**config.mk**
```make
export PLATFORM = ihp-sg13g2
export DESIGN_NAME = reg_write_scheduler
export DESIGN_NICKNAME = d
export VERILOG_FILES = /design/src/rtl/reg_write_scheduler.sv
export SDC_FILE = /design/constraint.sdc
export NUM_CORES = 1
export LEC_CHECK = 0
export BUFFER_PORTS_ARGS = -buffer_cell sg13g2_buf_2
export CORE_ASPECT_RATIO = 0.9
export CORE_MARGIN = 22
export CORE_UTILIZATION = 50
export CTS_CLUSTER_SIZE = 8
export DETAILED_ROUTE_END_ITERATION = 16
export PLACE_DENSITY = 0.72
export REMOVE_ABC_BUFFERS = 1
export SLEW_MARGIN = 25
export SYNTH_ARGS = -nofsm -noshare
export SYNTH_HDL_FRONTEND = slang
export SYNTH_SLANG_ARGS = --single-unit
```
**constraint.sdc**
```tcl
create_clock -name clk -period 1 [get_ports clk]
set_input_delay 0.2 -clock clk [delete_from_list [all_inputs] [get_ports clk]]
set_output_delay 0.2 -clock clk [all_outputs]
set_load 0.01 [all_outputs]
```
**src/rtl/reg_write_scheduler.sv**
```systemverilog
// reg_write_scheduler
//   Feeds a 16-bit dual-write-port register that alternates between its two
//   write ports with an internal turn toggle. Two request streams are buffered
//   in per-source FIFOs; the scheduler keeps a mirror of the register's turn
//   bit so every accepted word is written exactly once, in per-source order.
//
//   Timing: rd_busy is registered internally (rd_busy_q) before it is used.
//   The register's read_enable_1 must therefore be either driven one cycle
//   after rd_busy, or tied to that delayed copy. The decision taken in cycle t
//   is registered onto write_enable_1/2 and sampled by the register at edge t+1.
//
//   state | meaning
//   ------+-----------------------------------------------------------
//   P1    | register will accept port 1 next (primary FIFO1, skip FIFO2)
//   P2    | register will accept port 2 next (primary FIFO2, skip FIFO1)
//
// Ports
//   clk, reset (async active-low)
//   src1_valid/src1_data/src1_ready   source 1 handshake
//   src2_valid/src2_data/src2_ready   source 2 handshake
//   rd_busy                           register read in progress (see above)
//   write_enable_1/2, data_in_1/2     register write ports (registered)
//   level1/level2                     FIFO occupancy
//   idle                              both FIFOs empty, no write this cycle
module reg_write_scheduler #(
  parameter  int DATA_W = 16,
  parameter  int DEPTH  = 4,
  localparam int AW     = $clog2(DEPTH),
  localparam int LW     = AW + 1
) (
  input  logic              clk,
  input  logic              reset,
  input  logic              src1_valid,
  input  logic [DATA_W-1:0] src1_data,
  output logic              src1_ready,
  input  logic              src2_valid,
  input  logic [DATA_W-1:0] src2_data,
  output logic              src2_ready,
  input  logic              rd_busy,
  output logic              write_enable_1,
  output logic              write_enable_2,
  output logic [DATA_W-1:0] data_in_1,
  output logic [DATA_W-1:0] data_in_2,
  output logic [LW-1:0]     level1,
  output logic [LW-1:0]     level2,
  output logic              idle
);

  typedef enum logic {P1 = 1'b0, P2 = 1'b1} turn_t;

  localparam logic [AW-1:0] PTR_ONE = AW'(1);
  localparam logic [LW-1:0] CNT_ONE = LW'(1);
  localparam logic [LW-1:0] FULL    = LW'(DEPTH);

  logic [DATA_W-1:0] mem1_q [DEPTH];
  logic [DATA_W-1:0] mem2_q [DEPTH];
  logic [AW-1:0]     wptr1_q, rptr1_q, wptr2_q, rptr2_q;
  logic [LW-1:0]     cnt1_q, cnt2_q;

  turn_t             turn_q, turn_d;
  logic              rd_busy_q;
  logic              we1_q, we1_d, we2_q, we2_d;
  logic [DATA_W-1:0] din1_q, din1_d, din2_q, din2_d;

  logic              push1, push2, pop1, pop2;
  logic              empty1, empty2;
  logic [DATA_W-1:0] head1, head2;

  assign src1_ready = (cnt1_q < FULL);
  assign src2_ready = (cnt2_q < FULL);
  assign push1      = src1_valid && src1_ready;
  assign push2      = src2_valid && src2_ready;
  assign empty1     = (cnt1_q == '0);
  assign empty2     = (cnt2_q == '0);
  assign head1      = mem1_q[rptr1_q];
  assign head2      = mem2_q[rptr2_q];

  // A wrong-turn enable (skip) makes the register toggle without writing;
  // it is used when the primary FIFO is empty but the other one has data,
  // so the other source is not starved. The skip word is not popped.
  always_comb begin
    we1_d  = 1'b0;
    we2_d  = 1'b0;
    din1_d = din1_q;
    din2_d = din2_q;
    pop1   = 1'b0;
    pop2   = 1'b0;
    turn_d = turn_q;
    if (!rd_busy_q) begin
      if (turn_q == P1) begin
        if (!empty1) begin
          we1_d  = 1'b1;
          din1_d = head1;
          pop1   = 1'b1;
          turn_d = P2;
        end else if (!empty2) begin
          we2_d  = 1'b1;
          din2_d = head2;
          turn_d = P2;
        end
      end else begin
        if (!empty2) begin
          we2_d  = 1'b1;
          din2_d = head2;
          pop2   = 1'b1;
          turn_d = P1;
        end else if (!empty1) begin
          we1_d  = 1'b1;
          din1_d = head1;
          turn_d = P1;
        end
      end
    end
  end

  always_ff @(posedge clk or negedge reset) begin
    if (!reset) begin
      turn_q    <= P1;
      rd_busy_q <= 1'b0;
      we1_q     <= 1'b0;
      we2_q     <= 1'b0;
      din1_q    <= '0;
      din2_q    <= '0;
      wptr1_q   <= '0;
      rptr1_q   <= '0;
      cnt1_q    <= '0;
      wptr2_q   <= '0;
      rptr2_q   <= '0;
      cnt2_q    <= '0;
    end else begin
      turn_q    <= turn_d;
      rd_busy_q <= rd_busy;
      we1_q     <= we1_d;
      we2_q     <= we2_d;
      din1_q    <= din1_d;
      din2_q    <= din2_d;
      if (push1) wptr1_q <= wptr1_q + PTR_ONE;
      if (pop1)  rptr1_q <= rptr1_q + PTR_ONE;
      if (push2) wptr2_q <= wptr2_q + PTR_ONE;
      if (pop2)  rptr2_q <= rptr2_q + PTR_ONE;
      if (push1 && !pop1)      cnt1_q <= cnt1_q + CNT_ONE;
      else if (!push1 && pop1) cnt1_q <= cnt1_q - CNT_ONE;
      if (push2 && !pop2)      cnt2_q <= cnt2_q + CNT_ONE;
      else if (!push2 && pop2) cnt2_q <= cnt2_q - CNT_ONE;
    end
  end

  // Storage needs no reset; occupancy is governed by the pointers.
  always_ff @(posedge clk) begin
    if (push1) mem1_q[wptr1_q] <= src1_data;
    if (push2) mem2_q[wptr2_q] <= src2_data;
  end

  assign write_enable_1 = we1_q;
  assign write_enable_2 = we2_q;
  assign data_in_1      = din1_q;
  assign data_in_2      = din2_q;
  assign level1         = cnt1_q;
  assign level2         = cnt2_q;
  assign idle           = empty1 && empty2 && !we1_q && !we2_q;

endmodule

```
== Yosys cells after proc, flatten, opt, wreduce, memory -nomap -nowiden ==
Memory sizes are Yosys's and may differ from the RTL's.
Cells that the tools add are included.

* Add/subtract/negate cells: 8
* Multipliers: 0
* Divide/modulo/power cells: 0
* $lt $le $gt $ge: 2
* Eq/ne operators: 1
* Shifts and indexed selects: 0
* Mux-type cells: 30
* Bitwise logic cells: 1
* Reduce and logical (&&, ||, !) cells: 22

{| class="wikitable"
|+ Operator list
! operator !! count
|-
| 16-bit two-way mux || 6
|-
| 1-bit two-way mux || 20
|-
| 3-bit two-way mux || 4
|-
| 1-bit logical AND || 9
|-
| 2-bit by 1-bit adder with 2-bit output, second input constant || 4
|-
| 3-bit by 1-bit adder with 3-bit output, second input constant || 2
|-
| 1-bit zero test || 6
|-
| 3-bit zero test || 2
|-
| 3-bit < comparator, second input constant || 2
|-
| 2-bit nonzero test || 3
|-
| 3-bit by 1-bit subtractor with 3-bit output, second input constant || 2
|-
| 2-bit AND reduction || 2
|-
| 2-bit by 1-bit != test with 1-bit output, second input constant || 1
|-
| 1-bit NOT || 1
|}

* Register bits after elaboration: 50
* Bits in latches: 0
* Bits in writable memories: 128
* Bits in read-only memories: 0
* Input port bits: 37
* Memories kept: 2

{| class="wikitable"
|+ Memories
! memory !! words !! width !! read ports !! clocked after Yosys merged registers in !! wr ports !! line !! text
|-
| mem1_q || 4 || 16 || 1 || 0 || 1 || 55 || <nowiki>logic [DATA_W-1:0] mem1_q [DEPTH];</nowiki>
|-
| mem2_q || 4 || 16 || 1 || 0 || 1 || 56 || <nowiki>logic [DATA_W-1:0] mem2_q [DEPTH];</nowiki>
|}

== Longest topological paths before layout ==
Gate-level depths: netlist (run 1).

* Word-level depth: 7
* Depth in mapped cells: 7

== Least setup slack after synthesis (run 1) ==
OpenSTA, ideal clock, no wires.

* Kind: register to register
* Start: register cnt1_q[2] (netlist: level1[2])
* End: memory mem1_q[0][10]
* Arrival: 0.966 ns
* Data required time: 0.878 ns
* Slack: -0.088 ns
* Stages on the path, launching flop included: 8
* Period minus slack after synthesis: 1.088 ns
* Cells stage by stage: dfrbpq_1 buf_16 nor2b_2 nor2b_2 nor2b_2 buf_8 buf_16 mux2_1

* Cells in the longest elaborated chain, start to end: 4

{| class="wikitable"
|+ Ends and longest elaborated chain
! element !! line !! text
|-
| start: declaration || 58 || <nowiki>logic [LW-1:0] cnt1_q, cnt2_q;</nowiki>
|-
| start signal: assignment || 141 || <nowiki>if (push1 && !pop1) cnt1_q <= cnt1_q + CNT_ONE;</nowiki>
|-
| start signal: assignment || 142 || <nowiki>else if (!push1 && pop1) cnt1_q <= cnt1_q - CNT_ONE;</nowiki>
|-
| 3-bit < comparator || 69 || <nowiki>assign src1_ready = (cnt1_q < FULL);</nowiki>
|-
| 1-bit logical AND || 71 || <nowiki>assign push1 = src1_valid && src1_ready;</nowiki>
|-
| 1-bit two-way mux || 150 || <nowiki>if (push1) mem1_q[wptr1_q] <= src1_data;</nowiki>
|-
| 1-bit two-way mux (implied by the code) || 150 ||
|-
| end: declaration || 55 ||
|}

No other way between the ends.

== Worst setup path after layout (run 1) ==
* Start: register cnt1_q[2] (netlist: level1[2])
* End: memory mem1_q[0][4]

Same word-level chain as after synthesis.

==> parameters.txt, run 1 <==
Parameter                              Value

Status
  Result of the run    finished, violations left
  Violated checks    fanout limit, setup timing

STA
  Worst-case headroom to the max-slew limit    93.1%
  Worst hold slack across all endpoints    0.0481 ns
  Slew at the pin closest to its max-slew limit    0.173 ns
  Final setup fails    156
  Share of the clock period used by the worst path after layout    125%
  Fmax    0.798 GHz
  Pins over their fanout limit    1
  RSZ-0062 raised after global routing    yes
  Post-route setup slack    -0.253 ns
  Hold violation total from the final report    0
  Final critical path time including I/O delays and setup    1.25 ns
  Total count of max-transition violations in the final report    0
  Clock skew after layout    0.00388 ns
  Total Negative Setup Slacks    -18.20 ns

Power and ir drop
  Clock share of power    24.6%
  Static Leak    770 nW
  Int Power    23.0 mW
  Seq pwr share    51.3%
  Net switching power figure    5.73 mW
  Portion of total power attributed to combinational logic    24.0%
  Peak supply drop    0.0115 V
  Ratio of total power to cell area    1520 mW/mm^2
  Sw frac    19.9%

Critical path
  Count of buffer and inverter cells on the critical path    3
  Sort of element at the start of the critical path    flip-flop
  Setup crit end kind    flip-flop
  Critical setup path kind    reg2reg
  Crit path cell chain    buf_2, buf_8, nor2b_2, nor2b_2, nor2b_2, buf_8, mux2_2
  Most common cell type on the critical path    sg13g2_nor2b_2
  Highest net fanout along the worst path    8
  Required @ worst endpoint    1.25 ns
  Largest stage delay on the critical path    0.21 ns
  Standard cell with the maximum stage delay on the critical path    sg13g2_nor2b_2
  CP Data Arrival Time    1.50 ns
  Family of cells with the greatest summed delay on the critical path    simple AND/OR/NAND/NOR gates

Routing
  Post-detailed-route wirelength per cell    29.6 um
  Vias post-DR    4662
  Detailed Routing Iterations Pass 1    4
  Total wire length after detailed routing    24700 um
  Via-to-Cell Ratio    5.59
  Count of nets left with antenna violations after detail routing    0
  Starting DRT DRC Count    137
  Post-route DRC violation count    0

CTS
  Number of sinks on the clock net    178
  CTS HTree Levels    5
  Insertion delay of the later-clocked pin in the worst-skew pair    0.37 ns
  Clock root buffer    sg13g2_buf_8
  TritonCTS clock tree    built
  Clock-pin slew on the worst setup and hold paths    0.03 ns
  Clock buffer depth    3
  CTS buffer count    49

Placement
  RD Place Congestion    0.490
  Number of placed instances, taps included    731
  Post-placement worst setup slack    -0.176 ns
  Number of input and output port buffers inserted    79
  HPWL reported at the end of detailed placement    17300 um

Final layout
  Number of filler instances in the final layout    1176
  Area occupied by multi-input gates    0.00490 sq mm
  Proportion of layout cells with a drive suffix above 1    28.5%
  Final-stage net count    859
  Total inserted antenna cells    0
  Fin util    66.9%
  Register area    0.00873 sq mm
  Non-Filler Instances    834
  Synthesis-to-layout area growth    32.0%

Floorplanning
  Initial Utilization    50.7%
  CORE AREA    0.0283 sq mm
  Overall die height    205 um
  Inserted tap cell count    0
  Die Area    0.0455 sq mm
  Die X    222 um
  Standard-cell row count    42
  I/O pin total    80

Hold path
  Worst hold-check path type    in2reg

GRT
  Wire length of the first global-routing pass    37000 um
  Pin count of the biggest net entering global routing    17
  Number of antenna violations at the first check in global routing    0
  Number of global-route vias before repair    5196
  GRT Resource Usage Total    7.17%
  Overflow left after global routing    0

Synthesis
  Cell variety after synth    31
  Yosys reg bits    178
  Cell area after synthesis    0.0143 sq mm
  Leading cell type by number of instances after synthesis    sg13g2_dfrbpq_1
  Share of synthesized area occupied by flip-flops and latches    60.9%
  Top_reg_cell synth    sg13g2_dfrbpq_1
  Most area-consuming cells after synthesis    sg13g2_dfrbpq_1, sg13g2_mux2_1, sg13g2_mux4_1
  Biggest area consumer among synthesized cells    sg13g2_dfrbpq_1
  Synth Instances    479
  Synthesized area per cell    29.9 sq um
  Post-synth top cells    sg13g2_dfrbpq_1, sg13g2_mux2_1, sg13g2_mux4_1, sg13g2_buf_8, sg13g2_xnor2_1
  Share of the synthesized area in the top cell type    60.9%
  Yosys warns    1

Run
  Maxcap violations    0
[cell usage in the layout, fill, tap and decap left out, types with 2 or more instances in the layout]
cell,instances
sg13g2_nand2_1,4
sg13g2_nor2_2,4
sg13g2_buf_8,72
sg13g2_mux4_1,32
sg13g2_buf_4,2
sg13g2_mux2_2,6
sg13g2_and3_1,2
sg13g2_xor2_1,4
sg13g2_nor3_2,7
sg13g2_dfrbpq_2,5
sg13g2_xnor2_1,9
sg13g2_nor3_1,2
sg13g2_buf_16,27
sg13g2_dfrbpq_1,173
sg13g2_buf_2,101
sg13g2_nand2_2,3
sg13g2_and2_1,2
sg13g2_mux2_1,154
sg13g2_or3_1,2
sg13g2_buf_1,47
sg13g2_nor2b_2,4
sg13g2_tiehi,128
sg13g2_inv_1,20
sg13g2_nand3_1,6
sg13g2_o21ai_1,8
[stage by stage]
stage                     power (mW)  cell area, sq um
final                           28.7             18900
after global routing            29.9             18900
after CTS                       28.4             18200
after detailed placement        21.0             16300
after global placement          20.8             16300
after floorplan                 18.9             14500
[area by class of cell]
type | instances | share of cell area (%)
Inverter | 7 | 0.211
Clock buffer | 49 | 7.96
Sequential cell | 178 | 46.2
Multi-Input combinational cell | 257 | 25.9
Timing Repair Buffer | 201 | 14.4
Tie cell | 128 | 4.91
Clock inverter | 14 | 0.403
[state kept, by name, indices dropped and copies added (netlist names), 2 cells and up]
signal	flops
data_in_2	16
rptr2_q	2
mem2_q	64
mem1_q	64
level2	3
data_in_1	16
level1	3
wptr2_q	2
rptr1_q	2
wptr1_q	2
[worst reg2reg max path: stages (launching register included)]
cell and delay [ns]:
sg13g2_dfrbpq_2 0.19, sg13g2_buf_2 0.08, sg13g2_buf_8 0.07, sg13g2_nor2b_2 0.10, sg13g2_nor2b_2 0.16, sg13g2_nor2b_2 0.21
sg13g2_buf_8 0.14, sg13g2_mux2_2 0.18
[metal layers]
metal	part of all wire (%)	up-vias	track usage, %	wire, um
Metal5	0	-	0	0
Metal4	0.56	0	0	138
Metal3	44	27	12.1	10900
Metal2	55	2142	17.1	13700
Metal1	-	2493	-	-
[final timing paths]
kind / slack, ns / startpoint / endpoint / depth (start not counted)
setup / recovery: -0.25 / level1[2] / mem1_q[0][4] / 7
hold / removal: 0.05 / src2_data[8] / mem2_q[3][8] / 2
min in group asynchronous: 0.09 / reset / write_enable_1 / 1
hold reg to reg: 0.31 / data_in_1[6] / data_in_1[6] / 1
setup reg to reg: -0.25 / level1[2] / mem1_q[0][4] / 7
max in group asynchronous: 0.61 / reset / data_in_2[10] / 3
[cells by family after synthesis]
| family | Yosys count | synth area share, % |
|---|---|---|
| compound gates | 9 | 0.570 |
| xor+xnor | 13 | 1.32 |
| buf+inv | 43 | 5.26 |
| flops | 178 | 60.9 |
| mux | 192 | 28.9 |
| other cells | 1 | 0.0507 |
| simple gates | 43 | 3.09 |
[power groups by stage]
stage                     clock network (mW)  logic [mW]  registers [mW]
after global routing                    7.46        7.40            15.0
after CTS                               7.12        6.51            14.7
after global placement                     0        6.14            14.7
final                                   7.08        6.91            14.8
after detailed placement                   0        6.25            14.8
after floorplan                            0        3.96            14.9
[timing repair]
action	CTS	global route
setup endpoints to repair	114	167
gates resized for setup	31	56
hold endpoints to repair	1	0
pin swaps	6	8
hold buffers	1	0
gates cloned	0	0
setup buffers	22	27
Power figures use the tool's default switching activity.
==> run 2, diff against run 1 <==
--- a/config.mk
+++ b/config.mk
@@ -11,6 +11,7 @@
 export CORE_UTILIZATION = 50
 export CTS_CLUSTER_SIZE = 8
 export DETAILED_ROUTE_END_ITERATION = 16
+export MAX_ROUTING_LAYER = Metal4
 export PLACE_DENSITY = 0.72
 export REMOVE_ABC_BUFFERS = 1
 export SLEW_MARGIN = 25
==> run 2 against run 1 <==
Net effect:
- the flow still finishes with violations (fanout limit, setup timing)
- core utilization unchanged
- cell count unchanged
- maximum frequency increased by 0.78%
- hold slack improved by 0.0012 ns
- cell area unchanged
- global-route usage increased by 2.7 points
- clock power about the same
- die area unchanged
- routed wire length about the same
- clock skew about the same
- critical path type unchanged
- largest power group unchanged
- highest routed layer unchanged
==> parameters.txt, run 2 (synthesized netlist as in run 1, its figures left out) <==
Parameter                              Value

Placement
  Number of input and output port buffers inserted    79 (unchanged)
  RD Place Congestion    0.603 (+23%)
  HPWL reported at the end of detailed placement    17300 um (unchanged)
  Placed Instance Area    0.0163 sq mm (unchanged)

Final layout
  Final Cell Area    0.0189 sq mm (unchanged)
  Total inserted antenna cells    0 (unchanged)
  Commonest non-fill, non-tap cell in the layout    sg13g2_dfrbpq_1
  Largest registers    mem1_q x64, mem2_q x64
  Number of filler instances in the final layout    1172 (-0.34%)
  Final-stage net count    859 (unchanged)
  Fin util    66.9% (unchanged)
  Commonest non-fill, non-tap cells in the layout    sg13g2_dfrbpq_1, sg13g2_mux2_1, sg13g2_tiehi, sg13g2_buf_2, sg13g2_buf_8
  Synthesis-to-layout area growth    32.0% (unchanged)
  Proportion of layout cells with a drive suffix above 1    28.5% (unchanged)

STA
  Share of the clock period used by the worst path after layout    124% (-0.97 points)
  Total count of max-transition violations in the final report    0 (unchanged)
  RSZ-0062 raised after global routing    yes
  Post-route setup slack    -0.243 ns (+0.00965 ns)
  Worst hold slack across all endpoints    0.0493 ns (+0.00117 ns)
  Final critical path time including I/O delays and setup    1.24 ns (-0.00965 ns)
  Pins over their fanout limit    1 (unchanged)
  Total Negative Setup Slacks    -17.46 ns (+0.743 ns)
  Slew at the pin closest to its max-slew limit    0.173 ns (-0.000318 ns)
  Final setup fails    153 (-1.9%)
  Hold violation total from the final report    0 (unchanged)
  Worst-case headroom to the max-slew limit    93.1% (about the same)
  Fmax    0.804 GHz (+0.78%)
  Clock skew after layout    0.00351 ns (-0.000379 ns)

Hold path
  Worst hold-check path type    in2reg

Power and ir drop
  Ratio of total power to cell area    1520 mW/mm^2 (about the same)
  Peak supply drop    0.0115 V (about the same)
  Static Leak    770 nW (+0.10%)
  Clock share of power    24.6% (about the same)
  Sw frac    19.9% (-0.021 points)
  Seq pwr share    51.4% (about the same)
  Portion of total power attributed to combinational logic    24.0% (about the same)
  Int Power    23.0 mW (about the same)
  Net switching power figure    5.72 mW (-0.13%)

GRT
  GRT Resource Usage Total    9.91% (+2.7 points)
  Number of antenna violations at the first check in global routing    0 (unchanged)
  Number of global-route vias before repair    5223 (+0.52%)
  Pin count of the biggest net entering global routing    17 (unchanged)
  Wire length of the first global-routing pass    37100 um (+0.27%)
  Overflow left after global routing    0 (unchanged)

Routing
  Post-route DRC violation count    0 (unchanged)
  Count of nets left with antenna violations after detail routing    0 (unchanged)
  Via-to-Cell Ratio    5.54 (-0.84%)
  Starting DRT DRC Count    126 (-8.0%)
  Detailed Routing Iterations Pass 1    4 (unchanged)
  Post-detailed-route wirelength per cell    29.6 um (about the same)
  Total wire length after detailed routing    24700 um (about the same)
  Vias post-DR    4623 (-0.84%)

Critical path
  Most common cell type on the critical path    sg13g2_buf_2
  Required @ worst endpoint    1.25 ns (about the same)
  Critical setup path kind    reg2reg
  Crit path cell chain    buf_2, buf_8, nor2b_2, buf_2, buf_2, nand2_2, nor2_2, buf_8, buf_16, mux2_1
  Standard cell with the maximum stage delay on the critical path    sg13g2_dfrbpq_2
  Highest net fanout along the worst path    8 (unchanged)
  CP Data Arrival Time    1.49 ns (about the same)
  Setup crit end kind    flip-flop
  Largest stage delay on the critical path    0.19 ns (-0.02 ns)
  Sort of element at the start of the critical path    flip-flop

Floorplanning
  Die X    222 um (unchanged)
  Inserted tap cell count    0 (unchanged)
  Die Area    0.0455 sq mm (unchanged)
  Standard-cell row count    42 (unchanged)
  Overall die height    205 um (unchanged)
  CORE AREA    0.0283 sq mm (unchanged)
  I/O pin total    80 (unchanged)
  Initial Utilization    50.7% (unchanged)

CTS
  Clock-pin slew on the worst setup and hold paths    0.03 ns (about the same)
  Clock root buffer    sg13g2_buf_8
  Insertion delay of the later-clocked pin in the worst-skew pair    0.37 ns (about the same)
  CTS HTree Levels    5 (unchanged)
  CTS buffer count    49 (unchanged)
  Number of sinks on the clock net    178 (unchanged)
  TritonCTS clock tree    built
  Clock buffer depth    3 (unchanged)

Status
  Result of the run    finished, violations left
  Violated checks    fanout limit, setup timing

Run
  Maxcap violations    0 (unchanged)
## run 2: cell counts in the layout (fill, tap and decap cells not counted)
Identical to the previous run, type by type.
## run 2: final cells by class
| type | count | area (sq um) | share of cell area [%] |
|---|---|---|---|
| Multi-Input combinational cell | 257 | 4900 | 25.9 |
| Timing Repair Buffer | 201 | 2720 | 14.4 |
| Tie cell | 128 | 929 | 4.91 |
| Clock inverter | 14 | 76.2 | 0.403 |
| Clock buffer | 49 | 1500 | 7.96 |
| Sequential cell | 178 | 8730 | 46.2 |
| Inverter | 7 | 39.9 | 0.211 |
## run 2: worst paths after layout
kind	start	endpoint	slack, ns	cells past startpoint
setup / recovery	level1[2]	mem1_q[1][14]	-0.24	10
hold / removal	src2_data[13]	mem2_q[0][13]	0.05	2
setup reg to reg	level1[2]	mem1_q[1][14]	-0.24	10
hold reg to reg	data_in_1[6]	data_in_1[6]	0.31	1
max in group asynchronous	reset	data_in_2[10]	0.61	3
min in group asynchronous	reset	write_enable_1	0.08	1
## run 2: through the flow
stage / setup slack, ns / total power, mW / instances
CTS: -0.211 / 28.4 / 815
floorplan: -0.616 / 18.9 / 570
global route: -0.327 / 29.9 / 834
detailed placement: -0.176 / 21.0 / 731
finish: -0.243 / 28.7 / 834
global placement: -0.153 / 20.8 / 731
## run 2: worst max-delay path: cells and delay by family (launching register included)
kind                   cells  cell delay [ns]
buffers and inverters      6             0.54
DFF                        1             0.19
muxes                      1             0.15
and+or+nand+nor            3             0.23
## run 2: per-layer routing
| metal | global-route usage [%] | vias up | part of all wire, % | routed length (um) |
|---|---|---|---|---|
| Metal5 | - | - | 0 | 0 |
| Metal4 | 0 | 0 | 0.72 | 179 |
| Metal3 | 12.1 | 28 | 44 | 10800 |
| Metal2 | 17.0 | 2104 | 55 | 13700 |
| Metal1 | - | 2491 | - | - |
## run 2: repair_timing
item	in CTS	in global routing
hold buffers	1	0
hold endpoints to repair	1	0
setup buffers	22	27
endpoints found under the setup margin	114	166
pin swaps	6	8
resized for setup	31	56
## run 2: power groups by stage
stage / clock (mW) / sequential (mW) / combinational, mW
finish: 7.08 / 14.8 / 6.90
global route: 7.46 / 15.0 / 7.40
global placement: 0 / 14.7 / 6.14
detailed placement: 0 / 14.8 / 6.25
CTS: 7.12 / 14.7 / 6.51
floorplan: 0 / 14.9 / 3.96
